<file path="config.mk">
export PLATFORM = ihp-sg13g2
export DESIGN_NAME = fb_write_scheduler
export DESIGN_NICKNAME = d
export VERILOG_FILES = /design/src/rtl/fb_pkg.sv /design/src/rtl/rr_arbiter2.sv /design/src/rtl/fb_write_scheduler.sv
export SDC_FILE = /design/constraint.sdc
export NUM_CORES = 1
export LEC_CHECK = 0
export BUFFER_PORTS_ARGS = -buffer_cell sg13g2_buf_2
export CORE_UTILIZATION = 50
export DETAILED_ROUTE_END_ITERATION = 8
export PLACE_DENSITY = 0.78
export SLEW_MARGIN = 20
export SYNTH_ARGS = -nofsm -noshare
export SYNTH_HDL_FRONTEND = slang
export SYNTH_SLANG_ARGS = --single-unit
</file>
<file path="constraint.sdc">
create_clock -name clk -period 1.2 [get_ports clk]
set_input_delay 0.06 -clock clk [delete_from_list [all_inputs] [get_ports clk]]
set_output_delay 0.06 -clock clk [all_outputs]
set_load 0.02 [all_outputs]
</file>
<file path="src/rtl/fb_pkg.sv">
// Shared definitions for the framebuffer write path.
//  - Default visible resolution (640x480).
//  - fb_coord_t: 11-bit pixel coordinate, wide enough for either axis.
//  - fb_sched_state_t: write scheduler state (serving clients or sweeping a clear).
//  - fb_in_range(): true when a coordinate pair lies inside the visible area.
package fb_pkg;

  localparam int FB_HRES = 640;
  localparam int FB_VRES = 480;

  typedef logic [10:0] fb_coord_t;

  typedef enum logic {
    SERVE = 1'b0,
    CLEAR = 1'b1
  } fb_sched_state_t;

  // Coordinates are compared against the last valid index rather than the
  // resolution itself, so a resolution of exactly 2048 cannot wrap the bound.
  function automatic logic fb_in_range(input fb_coord_t x, input fb_coord_t y,
                                       input fb_coord_t x_last, input fb_coord_t y_last);
    return (x <= x_last) && (y <= y_last);
  endfunction

endpackage

</file>
<file path="src/rtl/rr_arbiter2.sv">
// Two-requester round-robin arbiter with a combinational grant.
// Ports:
//  clk, rst   clock and synchronous active-high reset
//  req[1:0]   request vector (bit 0 = client A, bit 1 = client B)
//  en         arbitration enable; no grant is issued while low
//  gnt[1:0]   one-hot (or zero) grant, valid in the same cycle as req
// After reset the last grant is taken to be B, so A wins the first tie.
module rr_arbiter2 (
  input  logic       clk,
  input  logic       rst,
  input  logic [1:0] req,
  input  logic       en,
  output logic [1:0] gnt
);

  // 1 = client B was granted most recently.
  logic last_b_reg;

  always_comb begin
    gnt    = 2'b00;
    gnt[0] = en & req[0] & (~req[1] | last_b_reg);
    gnt[1] = en & req[1] & (~req[0] | ~last_b_reg);
  end

  // Only an actual grant moves the priority pointer.
  always_ff @(posedge clk) begin
    if (rst) begin
      last_b_reg <= 1'b1;
    end else if (en && (|gnt)) begin
      last_b_reg <= gnt[1];
    end
  end

endmodule

</file>
<file path="src/rtl/fb_write_scheduler.sv">
// Owner of the framebuffer's single pixel write port.
// Shares the port between drawing clients A and B (round-robin) and performs a
// full-screen clear of the back buffer, started on the frame_start pulse that
// follows a clear request.
// Ports:
//  clk, rst               clock and synchronous active-high reset
//  frame_start            one-cycle start-of-frame / buffer-swap pulse
//  clear_req              one-cycle pulse requesting a clear at the next frame_start
//  a_valid/a_x/a_y/a_color, a_ready   client A pixel handshake (ready is combinational)
//  b_valid/b_x/b_y/b_color, b_ready   client B pixel handshake
//  fb_x, fb_y, fb_color, fb_write     registered write command to the framebuffer
//  busy                   high while the clear sweep is running
//  clear_done             one-cycle pulse in the cycle after the last clear write is issued
module fb_write_scheduler
  import fb_pkg::*;
#(
  parameter int   HRES        = FB_HRES,
  parameter int   VRES        = FB_VRES,
  parameter logic CLEAR_COLOR = 1'b0
) (
  input  logic      clk,
  input  logic      rst,
  input  logic      frame_start,
  input  logic      clear_req,
  input  logic      a_valid,
  input  fb_coord_t a_x,
  input  fb_coord_t a_y,
  input  logic      a_color,
  output logic      a_ready,
  input  logic      b_valid,
  input  fb_coord_t b_x,
  input  fb_coord_t b_y,
  input  logic      b_color,
  output logic      b_ready,
  output fb_coord_t fb_x,
  output fb_coord_t fb_y,
  output logic      fb_color,
  output logic      fb_write,
  output logic      busy,
  output logic      clear_done
);

  localparam fb_coord_t X_LAST = fb_coord_t'(HRES - 1);
  localparam fb_coord_t Y_LAST = fb_coord_t'(VRES - 1);

  fb_sched_state_t state_reg;
  logic            clear_pending_reg;
  fb_coord_t       cx_reg;
  fb_coord_t       cy_reg;
  fb_coord_t       fb_x_reg;
  fb_coord_t       fb_y_reg;
  logic            fb_color_reg;
  logic            fb_write_reg;
  logic            clear_done_reg;

  logic [1:0] gnt;
  logic       xfer;
  fb_coord_t  sel_x;
  fb_coord_t  sel_y;
  logic       sel_color;
  logic       start_clear;

  rr_arbiter2 u_arb (
    .clk (clk),
    .rst (rst),
    .req ({b_valid, a_valid}),
    .en  (state_reg == SERVE),
    .gnt (gnt)
  );

  assign a_ready = gnt[0];
  assign b_ready = gnt[1];
  assign xfer    = |gnt;

  always_comb begin
    sel_x     = a_x;
    sel_y     = a_y;
    sel_color = a_color;
    if (gnt[1]) begin
      sel_x     = b_x;
      sel_y     = b_y;
      sel_color = b_color;
    end
  end

  // A request arriving in the same cycle as frame_start starts the clear directly.
  assign start_clear = frame_start & (clear_pending_reg | clear_req);

  always_ff @(posedge clk) begin
    if (rst) begin
      state_reg         <= SERVE;
      clear_pending_reg <= 1'b0;
      cx_reg            <= '0;
      cy_reg            <= '0;
      fb_x_reg          <= '0;
      fb_y_reg          <= '0;
      fb_color_reg      <= 1'b0;
      fb_write_reg      <= 1'b0;
      clear_done_reg    <= 1'b0;
    end else begin
      fb_write_reg   <= 1'b0;
      clear_done_reg <= 1'b0;
      case (state_reg)
        SERVE: begin
          // Off-screen pixels are consumed (ready stays high) but never written;
          // the framebuffer outputs keep their last written values.
          if (xfer && fb_in_range(sel_x, sel_y, X_LAST, Y_LAST)) begin
            fb_x_reg     <= sel_x;
            fb_y_reg     <= sel_y;
            fb_color_reg <= sel_color;
            fb_write_reg <= 1'b1;
          end
          if (start_clear) begin
            state_reg         <= CLEAR;
            clear_pending_reg <= 1'b0;
            cx_reg            <= '0;
            cy_reg            <= '0;
          end else if (clear_req) begin
            clear_pending_reg <= 1'b1;
          end
        end
        CLEAR: begin
          fb_x_reg     <= cx_reg;
          fb_y_reg     <= cy_reg;
          fb_color_reg <= CLEAR_COLOR;
          fb_write_reg <= 1'b1;
          // frame_start is ignored here; a new request is queued for the next frame.
          if (clear_req) begin
            clear_pending_reg <= 1'b1;
          end
          if (cx_reg == X_LAST) begin
            cx_reg <= '0;
            if (cy_reg == Y_LAST) begin
              cy_reg         <= '0;
              state_reg      <= SERVE;
              clear_done_reg <= 1'b1;
            end else begin
              cy_reg <= cy_reg + 11'd1;
            end
          end else begin
            cx_reg <= cx_reg + 11'd1;
          end
        end
        default: state_reg <= SERVE;
      endcase
    end
  end

  assign fb_x       = fb_x_reg;
  assign fb_y       = fb_y_reg;
  assign fb_color   = fb_color_reg;
  assign fb_write   = fb_write_reg;
  assign clear_done = clear_done_reg;
  assign busy       = (state_reg == CLEAR);

endmodule

</file>
==> results of run 1 <==
## worst paths after layout
kind                              endpoint                   start  slack (ps)
max                cy_reg[10]$_SDFFE_PP0P_  cy_reg[3]$_SDFFE_PP0P_          50
min          u_arb.last_b_reg$_SDFFE_PP1P_                 b_valid          80
max reg2reg        cy_reg[10]$_SDFFE_PP0P_  cy_reg[3]$_SDFFE_PP0P_          50
min reg2reg          fb_color$_SDFFE_PP0P_   fb_color$_SDFFE_PP0P_         330
## placed cells by master, fill, tap and decap left out, types with 2 or more instances in the layout
master / Yosys / routed
nand2b_1: 5 / 5
a21o_1: 19 / 19
tiehi: 1 / 50
and3_1: 4 / 4
buf_8: 1 / 3
dlygate4sd3_1: 0 / 2
nor3_1: 7 / 7
or2_1: 3 / 3
and4_1: 3 / 3
nor2_1: 20 / 20
inv_1: 10 / 16
a22oi_1: 3 / 3
nor2b_1: 4 / 4
buf_4: 1 / 11
nand3_1: 67 / 67
or4_1: 2 / 2
mux2_2: 1 / 2
a21oi_1: 25 / 25
dfrbpq_1: 50 / 48
buf_2: 4 / 96
buf_1: 24 / 50
nand2_1: 26 / 26
nand4_1: 26 / 26
mux2_1: 24 / 23
o21ai_1: 19 / 19
dfrbpq_2: 0 / 2
nand3b_1: 5 / 5
nor4_1: 3 / 3
and2_1: 8 / 7
or3_1: 4 / 4
## worst max-delay path, stage by stage, from the launching register on
cell	delay, ps
dfrbpq_1	230
and4_1	210
and4_1	190
nand4_1	170
or4_1	190
nand2_1	40
## layout make-up
type | instances | area (um2) | share of cell area (%)
repair buffers | 153 | 1366 | 18.62
inverters | 10 | 54.43 | 0.7417
tie cells | 50 | 362.9 | 4.944
clock buffers | 9 | 130.6 | 1.780
multi-input cells | 282 | 2939 | 40.05
flip-flops and latches | 50 | 2453 | 33.42
clock inverters | 6 | 32.66 | 0.4450
## through the flow
step	setup TNS [ps]	instances
after CTS	0	549
final	0	560
after detailed placement	0	533
after global routing	-84.10	560
after global placement	0	533
after floorplan	0	422
## report_power, final
part	switching, mW	internal (mW)	total [mW]
clock network	0.393	0.292	0.685
logic	0.258	0.208	0.465
registers	0.0269	2.30	2.33
total	0.677	2.80	3.48
## metal layers
| metal | vias to the layer above | routed length, um | GRT usage [%] |
|---|---|---|---|
| Metal3 | 64 | 5738 | 13.70 |
| Metal5 | - | 13 | 0 |
| Metal1 | 1705 | - | - |
| Metal2 | 1435 | 6463 | 21.00 |
| Metal4 | 2 | 340 | 0 |
## kinds of logic after synthesis
group | Yosys count
buffers and inverters | 40
DFF | 50
other | 1
AOI/OAI and AO/OA | 67
muxes | 25
and+or+nand+nor | 190
## repair_timing
action                                  CTS  global route
gates resized for setup                   0            15
setup buffers                             0            10
endpoints found under the setup margin    0            31
hold buffers                              1             1
endpoints found under the hold margin     2             1
==> out/metrics.yaml, run 1 <==
status: "completed"
setup_viol: 0
vias_per_cell: 5.725
cts_buffers: 9
relSlewSlack_pct: 89.45
placementRows: 27
holdWs_ps: 79.98
synthTopCellsByArea: "dfrbpq_1 43%, nand3_1 11%, mux2_1 7.6%"
power_density_nw_per_um2: 474.0
synth_compound_area_share_pct: 12.07
clock_skew_ps: 9.180
die_w_um: 141.7
hold_violations: 0
fill_cells: 562
gp_congestion: 0.4730
nets: 608
synth_seq_area_share_pct: 43.01
period_needed_ps: 1149
ir_drop_mv: 5.840
cts_tree: "done"
synth_simple_gate_area_share_pct: 31.48
cap_viol_max_count: 0
grt_pass1_wl_um: 19480
area_growth_pct: 28.86
holdPathStages: 3
num_vias: 3206
tap_cells: 0
core_um2: 10830
power_mw: 3.479
max_freq_ghz: 0.8701
antenna_found_initial: 0
ys_seq_elements: 50
die_y_um: 141.7
place_ws_ps: 22.97
synthFlopType: "dfrbpq_1"
drv_slew: 0
dp_hpwl_um: 10070
post-route-period-util_pct: 95.77
fin_ws_ps: 50.73
clk_latency_ps: 240
drtIter0Drc: 220
cts_buffer_depth: 2
syn_avg_cell_area_um2: 15.27
cp-start-kind: "flop"
wl_per_cell_um: 22.42
grt_use_total_pct: 8.471
cp_data_required_time_ps: 1320
placed_cell_area_um2: 7034
tightest_slew_ps: 264.6
synth-xor-area-share_pct: 0
synth_common_cells: "67 x nand3_1, 50 x dfrbpq_1, 26 x nand2_1, 26 x nand4_1, 25 x a21oi_1"
muxShareOfSynthArea_pct: 7.996
yosysWarningCount: 1
grt_pass1_vias: 3185
pin_count: 80
post-route-util_pct: 67.79
antenna_left: 0
initial_core_util_pct: 52.61
wl_um: 12560
synth_cells: 373
clkSinkCount: 50
grt_overflow: 0
synth_comb_area_leader: "simple AND/OR/NAND/NOR gates"
htreeDepth: 3
drv_fanout: 0
drc: 0
synth.distinct_cells: 32
dieArea_um2: 20090
final_area_um2: 7339
path_clk_slew_ps: 50
yosys.area.top_type: "dfrbpq_1"
arrival_ps: 1270
yosys.area.top_type_share_pct: 43.01
antennaDiodeCount: 0
drive_gt1_share_pct: 21.25
rr_worst_depth: 5
root_buffer: "buf_4"
first_pass_iters: 4
path_max_fanout: 5
cp-end-kind: "flop"
leakagePower_nw: 254.4
yosysMostFrequentCell: "nand3_1"
synth_area_um2: 5695
grt_max_degree: 9
io_buffers: 79
hold_path.class: "in2reg"
worstSetupPathType: "reg2reg"
(Power assumes the default switching activity.)
==> run 2, diff against run 1 <==
- CORE_MARGIN: not set -> 20
- SETUP_SLACK_MARGIN: not set -> 0.5
==> out/metrics.yaml, run 2 (same netlist as run 1, synthesis figures left out) <==
status: "completed"
r2r-start: "cx_reg[4]$_SDFFE_PP0P_"
drive_gt1_share_pct: 27.53
max_freq_ghz: 0.8924
vias_per_cell: 5.731
cts_buffers: 9
place_ws_ps: -13.00
grt_pass1_wl_um: 21150
drc: 0
antenna_found_initial: 0
grt_max_degree: 9
nets: 639
io_buffers: 79
gp_congestion: 0.5824
num_vias: 3393
leakagePower_nw: 234.9
cp_data_required_time_ps: 1310
timing.rr.end: "cy_reg[3]$_SDFFE_PP0P_"
grt_pass1_vias: 3331
core_um2: 10880
cts_buffer_depth: 2
first_pass_iters: 4
die_y_um: 146.7
hold_path.class: "in2reg"
wl_um: 14160
initial_core_util_pct: 52.37
layout_commonest_cell: "buf_2"
root_buffer: "buf_4"
cp-end-kind: "flop"
setup_viol: 0
tightest_slew_ps: 286.6
cp-endpoint: "cy_reg[3]$_SDFFE_PP0P_"
wl_per_cell_um: 23.91
clk_latency_ps: 240
cap_viol_max_count: 0
grt_use_total_pct: 8.556
drv_slew: 0
path_max_fanout: 8
area_growth_pct: 39.60
htreeDepth: 3
r2r_slack_ps: 80
startpoint: "cx_reg[4]$_SDFFE_PP0P_"
grt_overflow: 0
dp_hpwl_um: 10620
hold_violations: 0
fill_cells: 512
rr_worst_depth: 6
clkSinkCount: 50
grt_setup_unrepaired: "yes"
tap_cells: 0
placementRows: 27
drv_fanout: 0
cts_tree: "done"
drtIter0Drc: 235
dieArea_um2: 21530
placedCellCount: 530
hp-start: "clear_req"
antenna_left: 0
power_density_nw_per_um2: 453.2
post-route-period-util_pct: 93.38
fin_ws_ps: 79.48
die_w_um: 146.7
ir_drop_mv: 5.439
period_needed_ps: 1121
final_cell_mix: "92 x buf_2, 72 x buf_1, 67 x nand3_1"
relSlewSlack_pct: 88.57
layoutNonFillerInstCount: 592
clock_skew_ps: 7.437
cp-start-kind: "flop"
pin_count: 80
arrival_ps: 1230
antennaDiodeCount: 0
path_clk_slew_ps: 50
worstSetupPathType: "reg2reg"
==> run 2: cell count changes in the layout (fill, tap and decap cells not counted), sizes merged <==
cell / delta
dlygate4sd3: -1
buf: +33
==> run 2: stage by stage <==
stage / total power, mW / util (%) / cell area, um2 / hold WS [ps] / setup TNS (ps)
2_1_floorplan: 2.648 / - / 6176 / 173.6 / 0
3_3_place_gp: 2.776 / 64.31 / 6995 / 245.2 / 0
3_5_place_dp: 2.787 / 64.31 / 6995 / 240.3 / -15.54
4_1_cts: 3.526 / 69.09 / 7513 / 12.89 / 0
5_1_grt: 3.722 / 73.11 / 7951 / 5.468 / 0
6_report: 3.603 / 73.11 / 7951 / 16.74 / 0
==> run 2: final cells by class <==
class                   count  area, um2  area share (%)
multi-input cells         282       3061           38.50
flip-flops and latches     50       2462           30.97
repair buffers            184       1833           23.05
tie cells                  50      362.9           4.564
clock buffers              10      137.9           1.734
inverters                  10      61.69          0.7759
clock inverters             6      32.66          0.4108
==> run 2: what timing repair did <==
item | CTS | global route
endpoints found under the hold margin | 2 | 0
setup endpoints to repair | 53 | 53
pin swaps | 16 | 41
setup buffers | 20 | 25
resized for setup | 45 | 40
hold buffers | 1 | 0
==> run 2: worst min-delay path by stage <==
stage / to / depth (start not counted) / slack, ps
after floorplan: clear_pending_reg$_SDFF_PP0_ / 2 / 170
after global placement: cy_reg[0]$_SDFFE_PP0P_ / 2 / 250
after detailed placement: cy_reg[5]$_SDFFE_PP0P_ / 2 / 240
after CTS: clear_pending_reg$_SDFF_PP0_ / 3 / 10
after global routing: clear_pending_reg$_SDFF_PP0_ / 3 / 5
final: clear_pending_reg$_SDFF_PP0_ / 3 / 20
==> run 2: metal layers <==
layer	GRT usage (%)	routed length (um)	part of all wire (%)
Metal3	13.11	6161	44
Metal2	22.24	7401	52
Metal5	0	0	0
Metal4	0	591	4.2
==> run 2: worst max-delay path, stage by stage, from the launching register on <==
cell,delay (ps)
dfrbpq_2,200
nand4_1,170
nor3_2,150
a21oi_2,140
buf_4,130
or3_1,140
a21oi_1,60
==> run 2: report_power, final <==
| group | internal (mW) | switching (mW) |
|---|---|---|
| registers | 2.30 | 0.0277 |
| clock network | 0.301 | 0.394 |
| logic | 0.286 | 0.291 |
| total | 2.89 | 0.713 |
==> run 3, diff against run 2 <==
- CORE_UTILIZATION: 50 -> 32
- PLACE_DENSITY: 0.78 -> not set
==> out/metrics.yaml, run 3 (same netlist as run 1, synthesis figures left out) <==
drv_fanout: 0
cp_data_required_time_ps: 1310
worstSetupPathType: "reg2reg"
post-route-period-util_pct: 94.93
power_density_nw_per_um2: 451.2
place_ws_ps: 12.12
dp_hpwl_um: 10810
path_max_fanout: 7
grt_pass1_wl_um: 22180
drtIter0Drc: 159
path_clk_slew_ps: 60
cap_viol_max_count: 0
grt_overflow: 0
grt_setup_unrepaired: "yes"
wl_um: 14630
cts_tree: "done"
fill_cells: 1040
relSlewSlack_pct: 86.78
first_pass_iters: 4
setup_viol: 0
tap_cells: 0
vias_per_cell: 5.790
final_cell_mix: "96 x buf_2, 67 x nand3_1, 67 x buf_1"
clkSinkCount: 50
drv_slew: 0
root_buffer: "buf_4"
grt_use_total_pct: 6.356
clock_skew_ps: 7.598
num_vias: 3445
antennaDiodeCount: 0
antenna_found_initial: 0
cp-start-kind: "flop"
fin_setup_tns_ps: 0
placementRows: 34
initial_core_util_pct: 33.33
cts_buffers: 9
layout_commonest_cell: "buf_2"
arrival_ps: 1250
status: "completed"
hold_path.class: "in2reg"
cp-end-kind: "flop"
cpPeakStageDelay_ps: 190
ir_drop_mv: 6.631
gp_congestion: 0.5737
period_needed_ps: 1139
drc: 0
io_buffers: 79
cts_buffer_depth: 2
max_freq_ghz: 0.8779
wl_per_cell_um: 24.59
core_um2: 17090
wl_metal4_um: 345
die_w_um: 173.4
worst_path_max_delay_cell: "dfrbpq_1"
clk_latency_ps: 240
hold_violations: 0
dieArea_um2: 30070
htreeDepth: 3
area_growth_pct: 40.46
fin_ws_ps: 60.85
tightest_slew_ps: 331.6
wl_metal3_um: 6709
critical_path.top_delay_family: "simple AND/OR/NAND/NOR gates"
wl_metal2_um: 7575
nets: 642
drive_gt1_share_pct: 29.08
grt_max_degree: 9
leakagePower_nw: 613.2
pin_count: 80
worst-path-buf-inv: 2
crit_chain: "nand4_1 -> nor3_2 -> buf_2 -> buf_8 -> nand3_1 -> or2_1 -> a21oi_2"
r2r_slack_ps: 60
die_y_um: 173.4
grt_pass1_vias: 3547
antenna_left: 0
run 3: layer usage:
metal / up-vias / part of all wire (%) / GRT usage, %
Metal1: 1781 / - / -
Metal5: - / 0 / 0
Metal3: 81 / 46 / 10.40
Metal2: 1583 / 52 / 15.61
Metal4: 0 / 2.4 / 0
run 3: per-stage QoR:
stage,utilization [%],std cells,power [mW],instance area [um2],hold slack [ps]
after global routing,46.81,595,3.732,8000,72.93
after global placement,41.41,534,2.801,7076,248.4
after floorplan,-,422,2.648,6176,173.6
final,46.81,595,3.609,8000,75.12
after detailed placement,41.41,534,2.808,7076,248.7
after CTS,45.31,580,3.574,7742,62.47
run 3: power breakdown:
group	total, mW	switching [mW]	internal (mW)
Clock	0.725	0.422	0.302
Combinational	0.554	0.279	0.275
Sequential	2.33	0.0278	2.30
run 3: repair_timing:
action	4_1_cts	5_1_grt
setup buffers	29	15
endpoints found under the setup margin	53	54
hold buffers	1	0
gates resized for setup	53	27
pin swaps	23	15
hold endpoints to repair	1	0
run 3: worst min-delay path: cells and delay by family:
family | cells | cell delay, ps
simple gates | 1 | 60
compound gates | 1 | 70
buf+inv | 1 | 90
run 3: final timing paths:
path / cells past startpoint / end / start
hold reg to reg: 2 / fb_color$_SDFFE_PP0P_ / fb_color$_SDFFE_PP0P_
setup / recovery: 7 / cx_reg[10]$_SDFFE_PP0P_ / cx_reg[5]$_SDFFE_PP0P_
setup reg to reg: 7 / cx_reg[10]$_SDFFE_PP0P_ / cx_reg[5]$_SDFFE_PP0P_
hold / removal: 3 / u_arb.last_b_reg$_SDFFE_PP1P_ / b_valid
run 3: area by class of cell:
| cell class | count | area, um2 | share of cell area [%] |
|---|---|---|---|
| Clock buffer | 10 | 137.9 | 1.724 |
| Clock inverter | 6 | 32.66 | 0.4083 |
| Inverter | 10 | 56.25 | 0.7031 |
| Multi-Input combinational cell | 282 | 3063 | 38.29 |
| Sequential cell | 50 | 2469 | 30.87 |
| Tie cell | 50 | 362.9 | 4.536 |
| Timing Repair Buffer | 187 | 1878 | 23.47 |
